**config.mk**
```make
export PLATFORM = ihp-sg13g2
export DESIGN_NAME = etc_report_arbiter
export DESIGN_NICKNAME = d
export VERILOG_FILES = /design/src/rtl/etc_report_arbiter.sv
export SDC_FILE = /design/constraint.sdc
export NUM_CORES = 1
export LEC_CHECK = 0
export BUFFER_PORTS_ARGS = -buffer_cell sg13g2_buf_2
export CORE_UTILIZATION = 51
export DETAILED_ROUTE_END_ITERATION = 12
export HOLD_SLACK_MARGIN = 0.06
export PLACE_DENSITY = 0.76
export SLEW_MARGIN = 20
export SYNTH_ARGS = -nofsm -noshare
export SYNTH_HDL_FRONTEND = slang
export SYNTH_SLANG_ARGS = --single-unit
```
**constraint.sdc**
```tcl
create_clock -name clk -period 1.64 [get_ports clk]
set_input_delay 0.246 -clock clk [delete_from_list [all_inputs] [get_ports clk]]
set_output_delay 0.246 -clock clk [all_outputs]
set_load 0.03 [all_outputs]
```
**src/rtl/etc_report_arbiter.sv**
```systemverilog
// Two-lane speed report arbiter: captures per-lane speed measurements and
// serialises them as 4-byte frames (header, lane/speed-high, speed-low,
// XOR checksum) into a UART TX FIFO. Writes are spaced by at least one idle
// cycle, and each byte stalls while the FIFO is full.
module etc_report_arbiter #(
  parameter int unsigned       WIDTH_SPEED = 14,
  parameter int unsigned       DATA_SIZE   = 8,
  parameter logic [DATA_SIZE-1:0] HEADER   = 8'hA5
) (
  input  logic                   clk,
  input  logic                   reset,
  input  logic                   done0,
  input  logic [WIDTH_SPEED-1:0] speed0,
  input  logic                   done1,
  input  logic [WIDTH_SPEED-1:0] speed1,
  input  logic                   fifo_full,
  output logic                   write,
  output logic [DATA_SIZE-1:0]   data,
  output logic                   busy,
  output logic [1:0]             drop
);

  typedef enum logic [2:0] {IDLE, HDR, HI, LO, CHK, GAP} state_t;

  state_t                 state, state_nxt;
  // Byte state that GAP returns to (IDLE once the checksum has gone out).
  state_t                 resume, resume_nxt;
  logic                   write_nxt;
  logic [DATA_SIZE-1:0]   data_nxt;

  logic [1:0]             pending;
  logic [WIDTH_SPEED-1:0] spd [2];
  logic [WIDTH_SPEED-1:0] speed_in [2];
  logic [1:0]             done_v;
  logic                   last_grant;

  logic                   grant;
  logic                   grant_lane;
  logic                   lane;
  logic [13:0]            snap;

  logic [DATA_SIZE-1:0]   hi_b, lo_b, chk_b, byte_cur;
  state_t                 follow;

  assign done_v      = {done1, done0};
  assign speed_in[0] = speed0;
  assign speed_in[1] = speed1;
  assign busy        = (state != IDLE);

  // Round-robin: a lone pending lane wins; with both pending, the lane not granted last time wins.
  assign grant      = (state == IDLE) && (|pending);
  assign grant_lane = (pending == 2'b11) ? ~last_grant : pending[1];

  assign hi_b  = {lane, 1'b0, snap[13:8]};
  assign lo_b  = snap[7:0];
  assign chk_b = HEADER ^ hi_b ^ lo_b;

  // Frame FSM state, resume point and registered FIFO outputs.
  always_ff @(posedge clk or posedge reset) begin
    if (reset) begin
      state  <= IDLE;
      resume <= IDLE;
      write  <= 1'b0;
      data   <= '0;
    end else begin
      state  <= state_nxt;
      resume <= resume_nxt;
      write  <= write_nxt;
      data   <= data_nxt;
    end
  end

  // Next-state and next-output decode; a byte state either emits or stalls on fifo_full.
  always_comb begin
    state_nxt  = state;
    resume_nxt = resume;
    write_nxt  = 1'b0;
    data_nxt   = data;
    byte_cur   = '0;
    follow     = IDLE;
    case (state)
      IDLE: if (grant) state_nxt = HDR;
      HDR:  begin byte_cur = HEADER; follow = HI;   end
      HI:   begin byte_cur = hi_b;   follow = LO;   end
      LO:   begin byte_cur = lo_b;   follow = CHK;  end
      CHK:  begin byte_cur = chk_b;  follow = IDLE; end
      GAP:  state_nxt = resume;
      default: state_nxt = IDLE;
    endcase
    if ((state == HDR || state == HI || state == LO || state == CHK) && !fifo_full) begin
      write_nxt  = 1'b1;
      data_nxt   = byte_cur;
      resume_nxt = follow;
      state_nxt  = GAP;
    end
  end

  // Grant bookkeeping: frame snapshot (held for the whole frame) and round-robin history.
  always_ff @(posedge clk or posedge reset) begin
    if (reset) begin
      lane       <= 1'b0;
      snap       <= '0;
      last_grant <= 1'b1;
    end else if (grant) begin
      lane       <= grant_lane;
      snap       <= 14'(spd[grant_lane]);
      last_grant <= grant_lane;
    end
  end

  // Per-lane pending capture; a new done beats a same-edge grant clear, otherwise overflows drop.
  always_ff @(posedge clk or posedge reset) begin
    if (reset) begin
      pending <= '0;
      drop    <= '0;
      spd[0]  <= '0;
      spd[1]  <= '0;
    end else begin
      for (int unsigned i = 0; i < 2; i++) begin
        drop[i] <= 1'b0;
        if (done_v[i]) begin
          if (pending[i] && !(grant && (grant_lane == 1'(i)))) begin
            drop[i] <= 1'b1;
          end else begin
            pending[i] <= 1'b1;
            spd[i]     <= speed_in[i];
          end
        end else if (grant && (grant_lane == 1'(i))) begin
          pending[i] <= 1'b0;
        end
      end
    end
  end

endmodule

```
==> impl_metrics.toml, run 1 <==
[cts]
htreeDepth = 4
cts_buffer_depth = 2
cts_buffers = 17
clkSinkCount = 63
root_buffer = "buf_4"
clk_latency_ns = 0.33
path_clk_slew_ns = 0.03
cts-resized-gates = 0
postCtsSetupRepairBufs = 0
cts_tree = "done"
holdBufCountCts = 0

[synth]
yosysTopAreaCell = "dfrbpq_1"
yosysUniqueCellTypes = 24
ys_seq_area_frac = 0.594
syn_nets = 300
syn_inst = 267
netlist.area_leader.share = 0.594
synthTopCellsByArea = "dfrbpq_1 (59%), mux2_1 (9.8%), nand2_1 (4.9%), a22oi_1 (4.0%), nor2b_1 (2.4%)"
ys_ff_latch = 63
synth.avg_cell_area_um2 = 19.5
synth_warnings = 1
synthesis.area_um2 = 5200

[global_route]
grt_usage = 0.0690
grt.overflow.total = 0
antenna_found_initial = 0
grt_max_degree = 17
grt_pass1_vias = 2280
grt_pass1_wl_um = 13800

[timing]
post-route-period-util = 0.812
grt_setup_unrepaired = "no"
slew_viol_final = 0
setup_tns_ns = 0
period_needed_ns = 1.33
fin_skew_ns = 0.00486
fmax_mhz = 751
relSlewSlack = 0.871
setup_viol = 0
hold_viol = 0
fanout_violations = 1
tightest_slew_ns = 0.324
hold_slack_ns = 0.105

[layout]
utilization = 0.616
diodes = 0
drive_above_1_share = 0.209
nets = 379
syn_to_final_growth_pct = 16.8
fin_cells = 345

[route]
drt_iter0_markers = 141
vias_per_cell = 6.08
metal3_wirelength_um = 3880
ant_nets = 0
wl_per_cell_um = 24.7
routed_wl_um = 8520
metal4_length_um = 152
drt-metal2-wl_um = 4480
drcViolationCount = 0
firstDrtPassIters = 4
num_vias = 2096

[pwr]
irDropWorstVdd_mv = 17.0
power_mw = 5.96
power_density_nw_per_um2 = 983
p_leak_nw = 276

[hold_path]
min_from = "done1"
hold_path_class = "in2reg"

[status]
violations = "fanout limit"
outcome = "finished with violations"

[die]
dieArea_um2 = 18500
num_rows = 26
pin_count = 45
start_util = 0.527
die_w_um = 136
taps = 0
core-area_um2 = 9860
die_h_um = 136

[placement]
dp_cells = 327
hpwl_um = 6780
place.gp.congestion = 0.498
portBuffers = 44

[setup_path]
crit_start = "state[2]$_DFFE_PP0P_"
path_max_fanout = 8
crit_required_ns = 1.85
rr_startpoint = "state[2]$_DFFE_PP0P_"
cp.arrival_ns = 1.54
r2r_slack_ns = 0.31
cp-end-kind = "flop"
critPathLaunchType = "flop"
worst-setup-path-type = "reg2reg"

[flow_run]
maxCapViolCount = 0
layer usage:
layer   GRT usage  up-vias  part of all wire
Metal1          -     1139                 -
Metal3      0.114       35              0.46
Metal2      0.168      922              0.53
Metal4          0        0             0.018
Metal5          0        -                 0
report_power, final:
part / internal, mW / switching (mW)
sequential: 3.06 / 0.295
clock: 0.735 / 0.407
combinational: 0.701 / 0.767
cell usage after synthesis:
| cell | number |
|---|---|
| and2_1 | 2 |
| buf_8 | 3 |
| nor4_1 | 2 |
| buf_1 | 9 |
| nand3b_1 | 3 |
| inv_1 | 19 |
| a21o_1 | 4 |
| mux2_1 | 28 |
| dfrbpq_1 | 63 |
| nand2_2 | 2 |
| o21ai_1 | 14 |
| inv_2 | 1 |
| nand4_1 | 3 |
| nand2b_1 | 3 |
| nor2b_1 | 14 |
| a21oi_1 | 13 |
| nor3_1 | 2 |
| nand2_1 | 35 |
| a221oi_1 | 7 |
| or2_1 | 3 |
| a22oi_1 | 19 |
| nand3_1 | 4 |
| nor2_1 | 11 |
| nor3_2 | 3 |
cells by family (layout without fill, tap and decap cells):
kind of cell | Yosys count | in the layout | share of synthesized area
AOI/OAI and AO/OA | 57 | 57 | 0.116
buffers and inverters | 32 | 110 | 0.0475
DFF | 63 | 63 | 0.594
muxes | 28 | 28 | 0.0978
and+or+nand+nor | 87 | 87 | 0.145
state kept, by name, indices dropped and copies added, names as in the netlist, 2 cells and up:
register and cells:
spd 28, snap 14, data 8, resume 3
state 3, drop 2, pending 2
path summary, 6_finish.rpt:
kind | end | cells past startpoint
worst max-delay path | spd[4]$_DFFE_PP0P_ | 6
worst min-delay path | drop[1]$_DFF_PP0_ | 3
worst max register to register | spd[4]$_DFFE_PP0P_ | 6
worst min register to register | data[5]$_DFFE_PP0P_ | 2
max in group asynchronous | spd[11]$_DFFE_PP0P_ | 4
min in group asynchronous | state[1]$_DFFE_PP0P_ | 2
area by class of cell:
| type | instances | area [um^2] |
|---|---|---|
| Clock buffer | 17 | 392 |
| Clock inverter | 1 | 5.44 |
| Fill cell | 496 | 3790 |
| Inverter | 20 | 111 |
| Multi-Input combinational cell | 172 | 1860 |
| Sequential cell | 63 | 3090 |
| Timing Repair Buffer | 72 | 611 |
layout by cell type, fill, tap and decap left out, types with 4 or more instances in the layout:
cell | Yosys | final
dfrbpq_1 | 63 | 63
buf_2 | 0 | 49
nand2_1 | 35 | 35
mux2_1 | 28 | 28
buf_1 | 9 | 23
inv_1 | 19 | 20
a22oi_1 | 19 | 19
buf_8 | 3 | 16
o21ai_1 | 14 | 14
nor2b_1 | 14 | 14
a21oi_1 | 13 | 13
nor2_1 | 11 | 11
a221oi_1 | 7 | 7
nand3_1 | 4 | 4
a21o_1 | 4 | 4
metrics by stage:
stage / area [um^2] / setup WS [ns]
2_1_floorplan: 5200 / 0.0819
3_3_place_gp: 5670 / 0.379
3_5_place_dp: 5670 / 0.323
4_1_cts: 6070 / 0.297
5_1_grt: 6070 / 0.198
6_report: 6070 / 0.308
critical path: stages (launching register included):
cell	delay, ns
dfrbpq_1	0.22
nor3_2	0.16
inv_2	0.10
o21ai_1	0.19
nand2_2	0.19
buf_2	0.18
mux2_1	0.15
No activity file was read; power rests on OpenSTA's default activity.
==> inputs of run 2 (changes only) <==
--- a/config.mk
+++ b/config.mk
@@ -5,11 +5,12 @@
 export SDC_FILE = /design/constraint.sdc
 export NUM_CORES = 1
 export LEC_CHECK = 0
+export ABC_AREA = 1
 export BUFFER_PORTS_ARGS = -buffer_cell sg13g2_buf_2
 export CORE_UTILIZATION = 51
 export DETAILED_ROUTE_END_ITERATION = 12
 export HOLD_SLACK_MARGIN = 0.06
-export PLACE_DENSITY = 0.76
+export PLACE_DENSITY = 0.75
 export SLEW_MARGIN = 20
 export SYNTH_ARGS = -nofsm -noshare
 export SYNTH_HDL_FRONTEND = slang
==> constraint.sdc (replaced) <==
create_clock -name clk -period 1.2 [get_ports clk]
set_input_delay 0.18 -clock clk [delete_from_list [all_inputs] [get_ports clk]]
set_output_delay 0.18 -clock clk [all_outputs]
set_load 0.03 [all_outputs]
==> run 2 against run 1 <==
Synthesized cell count increased by 30%. Critical path depth up 2. Register-to-register slack got worse by 0.21 ns. First-iteration DRC count increased by 5.7%. Design area up 12%. Synthesized area up 3.1%. Global-route usage grew 0.39 points. Largest power group unchanged. Fmax increased by 21%. The run still ends with fanout limit unresolved. Wire length up 12%.
==> impl_metrics.toml, run 2 <==
[setup_path]
cpMostUsedCell = "nand2_2"
path_cells = "inv_2 -> nand2_2 -> inv_1 -> nand2_2 -> nand2_2 -> nand2_2 -> buf_1 -> o21ai_1"
rr_startpoint = "state[2]$_DFFE_PP0P_"
crit_required_ns = 1.40
cp-end-kind = "flop"
path_max_fanout = 6
r2r-end = "spd[3]$_DFFE_PP0P_"
r2r_cells = 8
slowest_delay_ns = 0.23
r2r_slack_ns = 0.10
crit_slowest_cell = "dfrbpq_1"
cp.arrival_ns = 1.29
critPathLaunchType = "flop"
worst-setup-path-type = "reg2reg"

[synth]
syn_inst = 347
synthTopCellsByCount = "nand2_1 (135), dfrbpq_1 (63), inv_1 (40)"
yosysTopAreaCell = "dfrbpq_1"
synth_comb_area_leader = "simple AND/OR/NAND/NOR gates"
yosys-mux-area-fraction = 0
yosys.cell_count.top_type = "nand2_1"
synth_compound_area_frac = 0.0849
synthTopCellsByArea = "dfrbpq_1 (58%), nand2_1 (18%), inv_1 (4.1%), o21ai_1 (3.7%), a21oi_1 (2.4%)"
synthesis.area_um2 = 5360
yosys.area_share.simple = 0.268
ys.flop_type = "dfrbpq_1"
ys_seq_area_frac = 0.576
synthXorXnorAreaFrac = 0
ys_ff_latch = 63
synth.avg_cell_area_um2 = 15.4
synth_warnings = 1
netlist.area_leader.share = 0.576
yosysUniqueCellTypes = 20
syn_nets = 380

[timing]
fmax_mhz = 910
fanout_violations = 1
slew_viol_final = 0
tightest_slew_ns = 0.228
setup_tns_ns = 0
relSlewSlack = 0.909
post-route-period-util = 0.916
hold_viol = 0
period_needed_ns = 1.10
fin_skew_ns = 0.00501
grt_setup_unrepaired = "no"
setup_viol = 0

[die]
pin_count = 45
die_h_um = 137
num_rows = 26
dieArea_um2 = 18900
taps = 0
start_util = 0.536
core-area_um2 = 10000
die_w_um = 137

[route]
metal4_length_um = 427
routed_wl_um = 9540
ant_nets = 0
num_vias = 2525
drt-metal2-wl_um = 5160
metal3_wirelength_um = 3950
dr.max_layer_used = "Metal5"
vias_per_cell = 5.43
drt_iter0_markers = 149
drcViolationCount = 0
wl_per_cell_um = 20.5
firstDrtPassIters = 4

[global_route]
grt_usage = 0.0729
grt_max_degree = 17
grt.overflow.total = 0
grt_pass1_wl_um = 15500
antenna_found_initial = 0
grt_pass1_vias = 2580

[layout]
fill_cells = 477
mostFrequentLayoutCells = "nand2_1 (135), dfrbpq_1 (61), buf_2 (57)"
final_common_cell = "nand2_1"
utilization = 0.683
nets = 499
largest_reg_flops = 28
top_register = "spd"
reg_top3 = "spd x28, snap x14, data x8"
drive_above_1_share = 0.215
syn_to_final_growth_pct = 27.4
diodes = 0

[cts]
cts_buffer_depth = 2
root_buffer = "buf_4"
clk_latency_ns = 0.33
cts_buffers = 17
cts_tree = "done"
clkSinkCount = 63
path_clk_slew_ns = 0.03
htreeDepth = 4

[placement]
place.gp.congestion = 0.487
portBuffers = 44
hpwl_um = 7150

[pwr]
irDropWorstVdd_mv = 28.7
p_sw_mw = 2.37
power_frac_comb = 0.283
p_leak_nw = 249
clockPowerShare = 0.184
p_int_mw = 6.10
sw_frac_of_total = 0.280
power_density_nw_per_um2 = 1240
seq_power_share = 0.533
power_mw = 8.47

[flow_run]
maxCapViolCount = 0

[status]
violations = "fanout limit"
outcome = "finished with violations"

[hold_path]
hold_path_class = "in2async"
## run 2: cell types whose count changed in the layout (fill, tap and decap cells not counted), moves of 7 or more
cell,previous run,this run
inv_1,20,40
nand3_1,4,14
dlygate4sd3_1,0,31
buf_2,49,57
mux2_1,28,0
a221oi_1,7,0
nand2_2,2,9
a22oi_1,19,8
nand2_1,35,135
nor2b_1,14,2
o21ai_1,14,22
## run 2: worst max-delay path by stage
stage	startpoint	to	cells after the start
after global routing	state[2]$_DFFE_PP0P_	spd[18]$_DFFE_PP0P_	10
after CTS	state[1]$_DFFE_PP0P_	spd[27]$_DFFE_PP0P_	9
after global placement	state[1]$_DFFE_PP0P_	spd[8]$_DFFE_PP0P_	8
after detailed placement	state[1]$_DFFE_PP0P_	spd[27]$_DFFE_PP0P_	9
after floorplan	state[1]$_DFFE_PP0P_	spd[14]$_DFFE_PP0P_	10
final	state[2]$_DFFE_PP0P_	spd[3]$_DFFE_PP0P_	8
## run 2: per-layer routing
metal   global-route usage  up-vias
Metal5                   0        -
Metal4             0.00390        2
Metal3               0.108       81
Metal2               0.190     1063
Metal1                   -     1379
## run 2: power by group through the flow
stage                     Combinational, mW  Sequential (mW)  Clock [mW]
after floorplan                        1.58             4.55           0
after global placement                 2.23             4.52           0
after detailed placement               2.30             4.53           0
after CTS                              2.38             4.51        1.60
after global routing                   2.71             4.59        1.69
final                                  2.39             4.51        1.56
## run 2: worst max-delay path: cells and delay by family (launching register included)
kind / cells / cell delay, ns
simple gates: 4 / 0.34
buf+inv: 3 / 0.31
flops: 1 / 0.23
compound gates: 1 / 0.10
## run 2: cells by family (layout without fill, tap and decap cells)
family / count (synthesis) / in the layout
flops: 63 / 63
buf+inv: 53 / 171
compound gates: 47 / 47
simple gates: 184 / 184
## run 2: stage by stage
| step | hold WS [ns] | setup WS (ns) | std cells | area (um^2) |
|---|---|---|---|---|
| after global placement | 0.281 | 0.0897 | 415 | 5890 |
| after floorplan | 0.261 | 0.135 | 347 | 5360 |
| after CTS | 0.0863 | 0.0459 | 464 | 6800 |
| final | 0.0964 | 0.101 | 465 | 6830 |
| after detailed placement | 0.283 | 0.0498 | 415 | 5890 |
| after global routing | 0.0751 | 0.00126 | 465 | 6830 |
## run 2: cell type report
type,instances,area (um^2),area share
inverters,45,263,0.0385
repair buffers,108,1180,0.172
multi-input cells,231,1900,0.279
clock inverters,1,5.44,0.000797
clock buffers,17,392,0.0574
flip-flops and latches,63,3090,0.453
## run 2: repair_timing
| item | 4_1_cts | 5_1_grt |
|---|---|---|
| hold buffers | 31 | 0 |
| setup buffers | 0 | 1 |
| endpoints found under the setup margin | 0 | 31 |
| gates resized for setup | 0 | 8 |
| endpoints found under the hold margin | 34 | 0 |
